===== config.mk =====
export PLATFORM = asap7
export DESIGN_NAME = fifo_rd_ptr_ctrl
export DESIGN_NICKNAME = d
export VERILOG_FILES = /design/src/rtl/fifo_rd_ptr_ctrl.sv
export SDC_FILE = /design/constraint.sdc
export NUM_CORES = 1
export LEC_CHECK = 0
export BUFFER_PORTS_ARGS = -buffer_cell BUFx4_ASAP7_75t_R
export CORE_MARGIN = 3
export CORE_UTILIZATION = 40
export CORNER = TC
export CTS_BUF_LIST = BUFx8_ASAP7_75t_R
export DETAILED_ROUTE_END_ITERATION = 10
export SLEW_MARGIN = 20
export SYNTH_ARGS = -nofsm -noshare
export SYNTH_HDL_FRONTEND = slang
export SYNTH_SLANG_ARGS = --single-unit

===== constraint.sdc =====
# times in ps, capacitances in fF
create_clock -name clk -period 834 [get_ports clk]
set_input_delay 83.4 -clock clk [delete_from_list [all_inputs] [get_ports clk]]
set_output_delay 83.4 -clock clk [all_outputs]
set_load 10 [all_outputs]

===== src/rtl/fifo_rd_ptr_ctrl.sv =====
// fifo_rd_ptr_ctrl: async FIFO read-domain pointer, empty/almost-empty flags and fill level.
// Define FIFO_RD_UNDERFLOW_EN to add the sticky rd_underflow flag with its rd_uf_clr clear.
module fifo_rd_ptr_ctrl #(
    parameter int ADDR_W        = 4,
    parameter int SYNC_STAGES   = 2,
    parameter int AEMPTY_THRESH = 2
) (
    input  logic              clk,
    input  logic              rst,
    input  logic              rd_en,
    input  logic [ADDR_W:0]   wr_ptr_gray,
`ifdef FIFO_RD_UNDERFLOW_EN
    input  logic              rd_uf_clr,
    output logic              rd_underflow,
`endif
    output logic [ADDR_W:0]   rd_ptr_gray,
    output logic [ADDR_W-1:0] rd_addr,
    output logic              rd_empty,
    output logic              rd_aempty,
    output logic [ADDR_W:0]   rd_level
);
    localparam logic [ADDR_W:0] AE = AEMPTY_THRESH[ADDR_W:0];

    logic [SYNC_STAGES-1:0][ADDR_W:0] sync_q;
    logic [ADDR_W:0] rbin, rbin_next, gnext, wq_gray, wq_bin, lvl_next;
    logic rd_acc;

    assign rd_acc    = rd_en & ~rd_empty;
    assign rbin_next = rbin + (ADDR_W+1)'(rd_acc);
    assign gnext     = rbin_next ^ (rbin_next >> 1);
    assign wq_gray   = sync_q[SYNC_STAGES-1];
    assign lvl_next  = wq_bin - rbin_next;
    assign rd_addr   = rbin[ADDR_W-1:0];

    // Each binary bit is the XOR of all Gray bits at or above it
    genvar g;
    generate
        for (g = 0; g <= ADDR_W; g++) begin : g2b
            assign wq_bin[g] = ^(wq_gray >> g);
        end
    endgenerate

    always_ff @(posedge clk or posedge rst) begin
        if (rst) begin
            sync_q      <= '0;
            rbin        <= '0;
            rd_ptr_gray <= '0;
            rd_empty    <= 1'b1;
            rd_aempty   <= 1'b1;
            rd_level    <= '0;
        end else begin
            sync_q      <= {sync_q[SYNC_STAGES-2:0], wr_ptr_gray};
            rbin        <= rbin_next;
            rd_ptr_gray <= gnext;
            rd_empty    <= gnext == wq_gray;
            rd_aempty   <= lvl_next <= AE;
            rd_level    <= lvl_next;
        end
    end

`ifdef FIFO_RD_UNDERFLOW_EN
    always_ff @(posedge clk or posedge rst) begin
        if (rst) rd_underflow <= 1'b0;
        else     rd_underflow <= (rd_en & rd_empty) | (rd_underflow & ~rd_uf_clr);
    end
`endif
endmodule

==> results, run 1 <==
- The flow ran to the end, and the final reports show no timing, DRC or antenna violations.
- After detailed routing, the number of vias per cell comes to around 4.8.
- The worst register-to-register path begins at wq_gray[3]$_DFF_PP0_.
- Across the whole layout, storage elements account for 9.86 um2.
- The global routing usage summed across all routing layers is 0.0242.
- The count of input and output buffers is 23.
- The summed negative setup slack over all endpoints is 0 ps.
- The layout cell share with drive strength beyond 1 is 0.350.
- In the routed design, unresolved DRC markers number 0.
- The path type of the worst min-delay path is input port to asynchronous set/reset pin.
- The number of antenna diodes in the final layout is 0.
- The buffer levels on the longest clock path is 2.
- The violation count after the first detailed-route iteration is 19.
- The worst setup path is captured at a register.
- The count of nets after finishing is 174.
- The worst path required time is 864 ps.
- Fill cells in the final layout number 219.
- The residual antenna-violating net count after detailed routing is 0.
- The final layout contains routed wiring with a total length of slightly above 300 um.
- The number of clock buffers added by TritonCTS is 3.
- Relative to the synthesized area, the layout overhead comes to 30.9%.
- The slew at the pin closest to its max-slew limit is approximately 73 ps.
- The pre-antenna-repair detailed-routing pass consisted of 2 iterations.
- The worst relative slew slack is 0.771.
- After detailed routing, the average wire length per cell comes to 1.48 um.
- The congestion estimate from routability-driven global placement came to ~0.47.
- The maximum vdd ir drop is 2580 uV.
- The HPWL after detailed placement is 268 um.
- Leaving out fill and tap cells, the most frequent cell in the layout is INVx1.
- The data arrival time of the critical path is 434 ps.
- The number of sinks driven by the clock tree is 26.
- For this configuration, the core starts out at a cell density of 0.437.
- The count of unique library cells instantiated by Yosys is 25.
- Summed over all cells, the static leakage comes to 0.0144 uW.
- The classification of the worst setup path is register to register.
- For this run, the top clock speed supported by timing is 2480 MHz.
- The worst path in the final design needs a cycle of 403 ps, including I/O delays and setup.
- The synthesized area per cell is 0.164 um2.
- The clock slew at the register clock pins of the worst setup and hold paths is 17 ps.
- Counting stages on the worst path, the most repeated cell is XNOR2x2.
- The fraction of synthesized cell area taken by the top area cell type is 0.547.
- After synthesis the netlist holds a flip-flop and latch count of 26.
- The routed layout has 1003 vias.
- The cell at the slowest stage of the critical path is DFFASRHQNx1.
- The root buffer cell chosen for the clock tree is BUFx8.
- Walking the worst path, the cells encountered are XOR2x2 > XNOR2x2 > XOR2x1 > NAND2x1 > FAx1 > INVx1 > FAx1 > XNOR2x2 > XNOR2x2 > NOR2x1 > OA211x2.
- After synthesis, the cell types taking the most area are DFFASRHQNx1, XNOR2x2, INVx1.
- Excluding fillers, the count of instances in the completed layout stands at 209.
- The cell row count is 23.
- In this run the horizontal extent of the chip is 12.7 um.
- The total power is 239 uW.
- The worst path meets setup with 431 ps of slack.
- Entering global routing, the biggest net connects 25 pins.
- Before CTS, the worst setup slack after placement is 430 ps.
- The count of mapped cells out of synthesis is 110.
- Across all hold checks on the routed design, the worst slack comes to about 42 ps.
- The largest total area in the synthesized netlist belongs to DFFASRHQNx1.
- The tool flagged a number of max-cap violations equal to 0.
- The number of slew-limit violations in the final report is 0.
- The nature of the critical path startpoint is a register.
- The global-route wire length before repair is 496 um.
- The die boundary height is ~13 um.
- In this run, post-CTS hold repair placed 0 buffers.
- Power spread over the standard cell area amounts to 10100 mW/mm2.
- In this run the worst path has a maximum fanout of 5.
- The CTS tree is built.
- The top cell types in the final layout, fill and taps aside, are INVx1, DFFASRHQNx1, TIEHIx1, BUFx4, XNOR2x2.
- The synthesized netlist occupies a cell area of 18.0 um2.
- After clock tree synthesis, the repair step resized 0 gates.
- The worst reg-to-reg path cell count is 11.
- The proportion of synthesized chip area in sequential cells is 0.547.
- 24 I/O pins were placed.
- For this run, the number of Yosys warnings is 1.
- In the finished design, the share of the clock period the worst path needs comes to 0.484.
- The number of global-route vias before repair is 1005.
- In this run the number of H-tree levels came out at 1.
- The endpoint identified for the worst register-to-register timing path is rd_aempty$_DFF_PP1_.
- The maximum cell stage delay along the critical path is 68 ps.
- The area taken by multi-input logic gates is 6.74 um2.
- The floorplan core area is approximately 41 um2.
- The final hold violation count came to 0.
- The die covers 162 um2.
- In this run the post-CTS setup repair buffer count came out at 0.
- The total global routing overflow is 0.
- Across the routed clock network, the largest skew measured is 1.96 ps.
- Setup repair after global routing left no endpoint under its margin.
- In this run the register-to-register setup slack is 431 ps.
- The number of placed instances with taps included is 205.
- At the later pin of the worst-skew pair, clock insertion delay measures 46 ps.
- The number of setup violations in the final report is 0.
## registers in the layout, indices dropped and copies added, names as in the netlist
signal / count
rd_empty: 1
rd_aempty: 1
rbin: 5
rd_ptr_gray: 4
wq_gray: 5
rd_level: 5
sync_q: 5
## final cells by class
| type | count | share of cell area |
|---|---|---|
| repair buffers | 24 | 0.103 |
| inverters | 30 | 0.0581 |
| multi-input cells | 53 | 0.286 |
| clock buffers | 4 | 0.0297 |
| tie cells | 26 | 0.0482 |
| well taps | 46 | 0.0569 |
| flip-flops and latches | 26 | 0.418 |
## stage by stage
stage | cell area [um2] | util
6_report | 23.6 | 0.572
5_1_grt | 23.6 | 0.572
4_1_cts | 23.6 | 0.572
3_5_place_dp | 22.9 | 0.555
3_3_place_gp | 22.9 | 0.555
2_1_floorplan | 19.1 | -
## synthesized netlist by cell type
cell and n:
AND2x2 3, AND2x4 2, AND3x1 5, AND4x1 1, AND5x1 1, AO21x1 3, AO221x1 1, AOI21x1 1
DFFASRHQNx1 26, FAx1 2, INVx1 27, INVx2 2, INVx3 1, NAND2x1 4, NOR2x1 4, OA211x2 1
OA22x2 1, OR2x4 1, OR3x1 2, OR4x1 1, TIEHIx1 1, XNOR2x1 1, XNOR2x2 15, XOR2x1 1
XOR2x2 3
## worst max-delay path, delay by kind of cell, from the launching register on
family                     cells  cell delay [ps]
AOI/OAI and AO/OA              1               26
xor gates and xnor gates       5              196
adders and majority gates      2               44
buffers and inverters          1               23
DFF                            1               68
and+or+nand+nor                2               28
## cells by family (layout without fill, tap and decap cells)
family | count (synthesis) | count (layout) | synth area share
AND/OR/NAND/NOR | 24 | 24 | 0.128
flip-flops | 26 | 26 | 0.547
AO/OA/AOI/OAI | 7 | 7 | 0.0437
other | 1 | 26 | 0.00243
buffers and inverters | 30 | 58 | 0.0761
XOR/XNOR | 20 | 20 | 0.180
adder cells (fa/ha/maj) | 2 | 2 | 0.0227
## metal layers
layer / global-route usage / vias up / routed length, um
M7: 0 / - / 0
M6: 0 / 0 / 0
M5: 0.00814 / 0 / 9
M4: 0.0211 / 13 / 43
M3: 0.0479 / 40 / 150
M2: 0.0420 / 554 / 105
M1: - / 396 / -
## power breakdown
group,internal (uW),total [uW],leakage (uW),switching (uW)
Sequential,52.6,61.1,0.00463,8.58
Clock,16.3,27.2,0.000955,10.9
Combinational,64.0,150,0.00885,86.4
## worst max path at each step
stage	slack [ps]	from	end
after floorplan	447	wq_gray[3]$_DFF_PP0_	rd_aempty$_DFF_PP1_
after global placement	440	wq_gray[3]$_DFF_PP0_	rd_aempty$_DFF_PP1_
after detailed placement	430	wq_gray[3]$_DFF_PP0_	rd_aempty$_DFF_PP1_
after CTS	428	wq_gray[3]$_DFF_PP0_	rd_aempty$_DFF_PP1_
after global routing	417	wq_gray[3]$_DFF_PP0_	rd_aempty$_DFF_PP1_
final	431	wq_gray[3]$_DFF_PP0_	rd_aempty$_DFF_PP1_
Note: power is estimated with default switching activity, not from simulation.
==> run 2, diff against run 1 <==
==> constraint.sdc (replaced) <==
# times in ps, capacitances in fF
create_clock -name clk -period 401 [get_ports clk]
set_input_delay 40.1 -clock clk [delete_from_list [all_inputs] [get_ports clk]]
set_output_delay 40.1 -clock clk [all_outputs]
set_load 10 [all_outputs]
==> run 2 against run 1 <==
  * Critical path type unchanged
  * Non-clock buffer count is 11 higher
  * Clock power increased by 110%
  * Utilization up 2.2 points
  * Sequential share of layout area is 1.5 points lower
  * Worst setup slack got worse by 420 ps
  * Via count is 8.5% higher
  * First-iteration DRC count increased by 110%
  * Routed wire length up 3.9%
  * Global-route usage rose by 0.14 points
==> results, run 2 (synthesis results as in run 1) <==
- The tree is rooted in a BUFx8.
- Dividing the detail-routed wire length by the instance count gives 1.46 um.
- The shortest period the worst path allows is 393 ps.
- Along the worst path, the maximum fanout reaches 3.
- After the last flow step, the layout net total stands at 185.
- Relative to the synthesized area, the layout overhead comes to 35.9%.
- The initial core utilization is 0.437.
- Setup violations remaining at the end of the flow were counted as 0.
- In this run the number of H-tree levels came out at 1.
- The achievable frequency is 2540 MHz.
- The first global-routing pass estimated 527 um of wire.
- The count of buffer and inverter cells on the critical path is 1.
- The floorplan step defined a die boundary enclosing around 160 um2.
- Once layout is done, the placed cells without fillers occupy 24.5 um2.
- Across the VDD grid, the largest voltage drop is ~5300 uV.
- On the critical path the largest part of the delay comes from XOR/XNOR gates.
- The count of input and output buffers is 23.
- The die is 12.7 um wide.
- The non-filler instance count after layout is 220.
- The pre-antenna-repair detailed-routing pass consisted of 2 iterations.
- The total power is 503 uW.
- In this design, the stage delay of the slowest critical-path cell is 68 ps.
- The dominant cell type by count on the critical path is XNOR2x2.
- The detailed router finished its first iteration with 40 violations.
- The worst pin sits at a relative slew slack of 0.547.
- The routed length on M2 is 102 um.
- Routability-driven placement finished with a final weighted congestion of 0.476.
- The register area is 9.86 um2.
- The residual DRC count is 0.
- The final hold violation count is 0.
- The critical path goes through XOR2x2 > XNOR2x2 > XOR2x1 > NAND2x1 > FAx1 > INVx1 > FAx1 > XNOR2x2 > XNOR2x2 > NOR2x1 > OA211x2.
- The multi-input combinational cells in the finished layout cover a total of 6.74 um2.
- The number of diodes is 0.
- Clock-pin slew was measured on the worst setup and hold paths at around 18 ps.
- The classification of the worst setup path is register to register.
- The number of slew-limit violations in the final report is 0.
- The worst path required time is ~430 ps.
- Across all layers, the routed design uses 1088 vias.
- The worst setup timing slack at the placement stage is 11.3 ps.
- In the detailed route, the total length drawn on M3 is between 150 and 200 um.
- The maximum clock skew at final layout is 2.24 ps.
- 24 I/O pins were placed.
- The TritonCTS buffer count is 3.
- The slowest stage of the critical path belongs to the cell DFFASRHQNx1.
- STA classifies the critical path startpoint as a register.
- Entering global routing, the biggest net connects 18 pins.
- The CTS tree is built.
- The global routing usage summed across all routing layers is 0.0256.
- After detailed routing, the number of vias per cell comes to 4.95.
- Once layout is complete, the utilization of the core stands at 0.593.
- Setup repair after global routing could not meet its margin everywhere.
- The half-perimeter wire length of the detailed placement result is 275 um.
- The most common library cell in the layout ignoring fill and taps is INVx1.
- Detailed routing placed a total of 45 um of wire on M4.
- In this run the remaining antenna-violating nets after routing total 0.
- Wires add up to 321 um.
- The layout cell share with drive strength beyond 1 is 0.391.
- The buffer levels on the longest clock path is 2.
- The register-to-register setup slack is between 7 and 8 ps.
- The clock latency of the later-clocked register in the worst-skew pair is 46 ps.
- The static power due to leakage is about 0.015 uW.
- In the post-route analysis, the smallest setup slack over all paths is 7.86 ps.
- In the layout the commonest cells are INVx1, DFFASRHQNx1, TIEHIx1, BUFx4, XNOR2x2.
- The data arrival time of the critical path is around 420 ps.
- Dividing the final minimum period by the clock period gives 0.980.
- STA classifies the critical path endpoint as a register.
- Across the run, the number of max-cap violations was 0.
- At the pin with the least slew margin, the transition time is ~150 ps.
- The highest layer touched by signal routing is M5.
- The number of global-route vias before repair is about 1000.
- The instance area at placement is about 23 um2.
- The flow ran to the end, and the final reports show no timing, DRC or antenna violations.
- The power per cell area is 20600 mW/mm2.
- The number of sinks driven by the clock tree is 26.
- The cell row count is 23.
- The core region is around 41 um2.
- The die boundary height is between 10 and 15 um.
- After global routing the overflow that remains totals 0.
- Including well taps, the total number of placed cells is 208.
- Counting the fill cells in the layout gives 228.
- The path class of the tightest hold or removal check is input port to register.
==> run 2: changes by cell type in the layout (fill, tap and decap cells not counted), sizes merged <==
cell / before / now
BUF: 28 / 39
==> run 2: final timing paths <==
kind / startpoint / endpoint / cells after the start
setup / recovery: wq_gray[3]$_DFF_PP0_ / rd_aempty$_DFF_PP1_ / 11
hold / removal: wr_ptr_gray[3] / sync_q[3]$_DFF_PP0_ / 2
setup reg to reg: wq_gray[3]$_DFF_PP0_ / rd_aempty$_DFF_PP1_ / 11
hold reg to reg: sync_q[0]$_DFF_PP0_ / wq_gray[0]$_DFF_PP0_ / 1
max in group asynchronous: rst / rbin[0]$_DFF_PP0_ / 3
min in group asynchronous: rst / sync_q[2]$_DFF_PP0_ / 2
==> run 2: repair_timing <==
item	CTS	global route
hold buffers	0	5
resized for setup	0	0
hold endpoints to repair	0	5
setup buffers	0	3
endpoints found under the setup margin	0	1
==> run 2: routing by layer <==
metal,global-route usage,vias to the layer above
M6,0,0
M4,0.0226,11
M1,-,418
M5,0.00740,0
M2,0.0459,609
M3,0.0501,50
M7,0,-
==> run 2: power by group <==
group | leakage [uW] | internal (uW) | switching (uW)
sequential | 0.00463 | 109 | 16.9
clock | 0.000955 | 33.9 | 22.6
combinational | 0.00990 | 138 | 182
total | 0.0155 | 281 | 222
==> run 2: final cells by class <==
class                           count  area share
Inverter                           30      0.0560
Tie cell                           26      0.0465
Tap cell                           46      0.0548
Clock buffer                        4      0.0286
Sequential cell                    26       0.403
Timing Repair Buffer               35       0.136
Multi-Input combinational cell     53       0.275
==> run 2: worst reg2reg max path: cells and delay by family, from the launching register on <==
kind	cells	stage delay, ps
buf+inv	1	23
simple gates	2	29
fa+ha+maj	2	44
xor+xnor	5	187
flops	1	68
compound gates	1	26
==> run 2: per-stage QoR <==
step | TNS [ps] | hold slack, ps
after global routing | -5.25 | 15.8
after global placement | 0 | 46.9
final | 0 | 17.8
after CTS | 0 | 0.609
after floorplan | 0 | 29.7
after detailed placement | 0 | 47.3
==> run 3, diff against run 2 <==
--- a/config.mk
+++ b/config.mk
@@ -11,6 +11,7 @@
 export CORNER = TC
 export CTS_BUF_LIST = BUFx8_ASAP7_75t_R
 export DETAILED_ROUTE_END_ITERATION = 10
+export SETUP_SLACK_MARGIN = 30.0
 export SLEW_MARGIN = 20
 export SYNTH_ARGS = -nofsm -noshare
 export SYNTH_HDL_FRONTEND = slang
==> run 3 against run 2 <==
  * Utilization down 0.39 points
  * Critical path depth unchanged
  * Die area unchanged
  * Power down 0.15%
  * Combinational power about the same
==> results, run 3 (synthesis results as in run 1) <==
- The number of slew-limit violations in the final report is 0.
- The run finished with clean final reports.
- Across every metal layer, demand over resource in global routing totals 0.0247.
- The largest net degree at the start of global routing is 15.
- The number of clock buffers added by TritonCTS is 3.
- Routability-driven placement finished with a final weighted congestion of 0.480.
- The summed negative setup slack over all endpoints is 0 ps.
- The overall via count from detail_route is 1061.
- Among all stages on the critical path, the largest delay is contributed by DFFASRHQNx1.
- In the finished design, the share of the clock period the worst path needs comes to 0.964.
- The top-level I/O count is 24.
- The analysis attributes to cell leakage a power of 0.0153 uW.
- The count of nets after finishing is 183.
- The reported max-cap violation count is 0.
- The violation count after the first detailed-route iteration is 41.
- The initial core utilization is 0.437.
- The clock slew at the register clock pins of the worst setup and hold paths is about 18 ps.
- After detailed routing, the average wire length per cell comes to between 1 and 1.5 um.
- The number of global-route vias before repair is between 1000 and 1500.
- The critical path goes through XOR2x2 > XNOR2x2 > XOR2x1 > NAND2x1 > FAx1 > INVx1 > FAx1 > XNOR2x2 > XNOR2x2 > NOR2x1 > OA211x2.
- The first TritonRoute pass finished after 2 iterations.
- The die boundary height is 12.7 um.
- Clock tree synthesis found a total of 26 sinks.
- The post-cts gate resize count is 0.
- The most common library cell in the layout ignoring fill and taps is INVx1.
- At the later pin of the worst-skew pair, clock insertion delay measures 46 ps.
- The cell row count is 23.
- Dividing the detail-routed via count by the number of cells gives 4.87.
- The die covers approximately 160 um2.
- The final hold violation count is 0.
- Setup repair after global routing could not meet its margin everywhere.
- The worst setup path is launched from a register.
- Of the cells placed in the final design, the portion with a size suffix greater than 1 is 0.384.
- The number of diodes is 0.
- In this run the worst path has a maximum fanout of 3.
- The achievable frequency is about 2600 MHz.
- The root buffer cell chosen for the clock tree is BUFx8.
- Dividing total power by cell area gives a power density of 20700 mW/mm2.
- Input and output buffers added on the ports amount to 23.
- In the routed design, unresolved DRC markers number 0.
- The buffer levels on the longest clock path is 2.
- The largest single stage delay on the critical path is 68 ps.
- The worst path required time is 432 ps.
- The endpoint kind of the worst setup timing path is a register.
- In this run the standard cell core region covers between 40 and 50 um2.
- The routed design has 315 um of wire.
- In the layout the commonest cells are INVx1, DFFASRHQNx1, TIEHIx1, BUFx4, XNOR2x2.
- The global-route wire length before repair is 507 um.
- The total global routing overflow is 0.
- The shortest period the worst path allows is 387 ps.
- The floorplan die width is roughly 13 um.
- TritonCTS built the clock tree.
- Across all setup checks in the final design, the least slack found is around 14 ps.
- The half-perimeter wire length of the detailed placement result is 276 um.
- The worst relative slew slack is 0.604.
- The CTS H-tree depth is 1.
- Across the VDD grid, the largest voltage drop is about 5400 uV.
- From synthesis to final layout, the design area changed by 35.0%.
- In this design, the critical path's most frequently occurring cell is XNOR2x2.
- The number of filler instances in the final layout is about 230.
- The worst setup path is of the register to register kind.
- The maximum clock skew at final layout is 1.94 ps.
- The path class of the tightest hold or removal check is input port to register.
- The slew at the pin closest to its max-slew limit is 127 ps.
- Once detail routing completed, the nets flagged for antenna violations numbered 0.
- The number of setup violations in the final report is 0.
- Data on the critical path arrives at its endpoint at 417 ps.
- The worst setup timing slack at the placement stage is about 7.1 ps.
-- run 3: cell types whose count changed in the layout (fill, tap and decap cells not counted) --
cell / change
BUFx2: -1
BUFx3: -1
-- run 3: metal layers --
layer,vias up,global-route usage,wire (um),part of all wire
M1,414,-,-,-
M2,589,0.0443,100,0.32
M3,47,0.0499,163,0.52
M4,11,0.0201,45,0.14
M5,0,0.00666,6,0.019
M6,0,0,0,0
M7,-,0,0,0
-- run 3: cell type report --
| cell class | instances | area (um2) | area share |
|---|---|---|---|
| clock buffers | 4 | 0.700 | 0.0288 |
| flip-flops and latches | 26 | 9.86 | 0.406 |
| inverters | 30 | 1.37 | 0.0564 |
| tie cells | 26 | 1.14 | 0.0468 |
| repair buffers | 33 | 3.16 | 0.130 |
| multi-input cells | 53 | 6.74 | 0.277 |
| well taps | 46 | 1.34 | 0.0552 |
-- run 3: timing repair --
action	4_1_cts	5_1_grt
pin swaps	1	0
gates cloned	0	0
hold buffers	0	4
endpoints found under the setup margin	1	1
endpoints found under the hold margin	0	4
setup buffers	2	0
-- run 3: worst max-delay path: cells and delay by family, from the launching register on --
kind | cells | cell delay [ps]
buffers and inverters | 1 | 20
AOI/OAI and AO/OA | 1 | 26
xor gates and xnor gates | 5 | 186
and+or+nand+nor | 2 | 28
adders and majority gates | 2 | 42
DFF | 1 | 68
-- run 3: path summary, 6_finish.rpt --
| path | start | endpoint | slack [ps] | depth (start not counted) |
|---|---|---|---|---|
| worst max-delay path | wq_gray[4]$_DFF_PP0_ | rd_aempty$_DFF_PP1_ | 14 | 11 |
| worst min-delay path | wr_ptr_gray[2] | sync_q[2]$_DFF_PP0_ | 1 | 1 |
| worst max register to register | wq_gray[4]$_DFF_PP0_ | rd_aempty$_DFF_PP1_ | 14 | 11 |
| worst min register to register | sync_q[1]$_DFF_PP0_ | wq_gray[1]$_DFF_PP0_ | 46 | 1 |
| max in group asynchronous | rst | rd_ptr_gray[2]$_DFF_PP0_ | 293 | 3 |
| min in group asynchronous | rst | sync_q[2]$_DFF_PP0_ | 26 | 2 |
-- run 3: power breakdown --
| part | switching, uW | leakage (uW) | internal [uW] | total, uW |
|---|---|---|---|---|
| combinational | 181 | 0.00973 | 138 | 319 |
| sequential | 17.1 | 0.00463 | 109 | 126 |
| clock | 23.1 | 0.000955 | 33.9 | 57.0 |
-- run 3: stage by stage --
step                      hold slack [ps]   util  cells  total power [uW]  area (um2)
after global placement               46.9  0.561    208               446        23.1
after CTS                           0.881  0.582    214               508        24.0
after detailed placement             47.1  0.561    208               448        23.1
final                               0.984  0.589    218               502        24.3
after floorplan                      29.7      -    135               383        19.1
after global routing                0.142  0.589    218               522        24.3
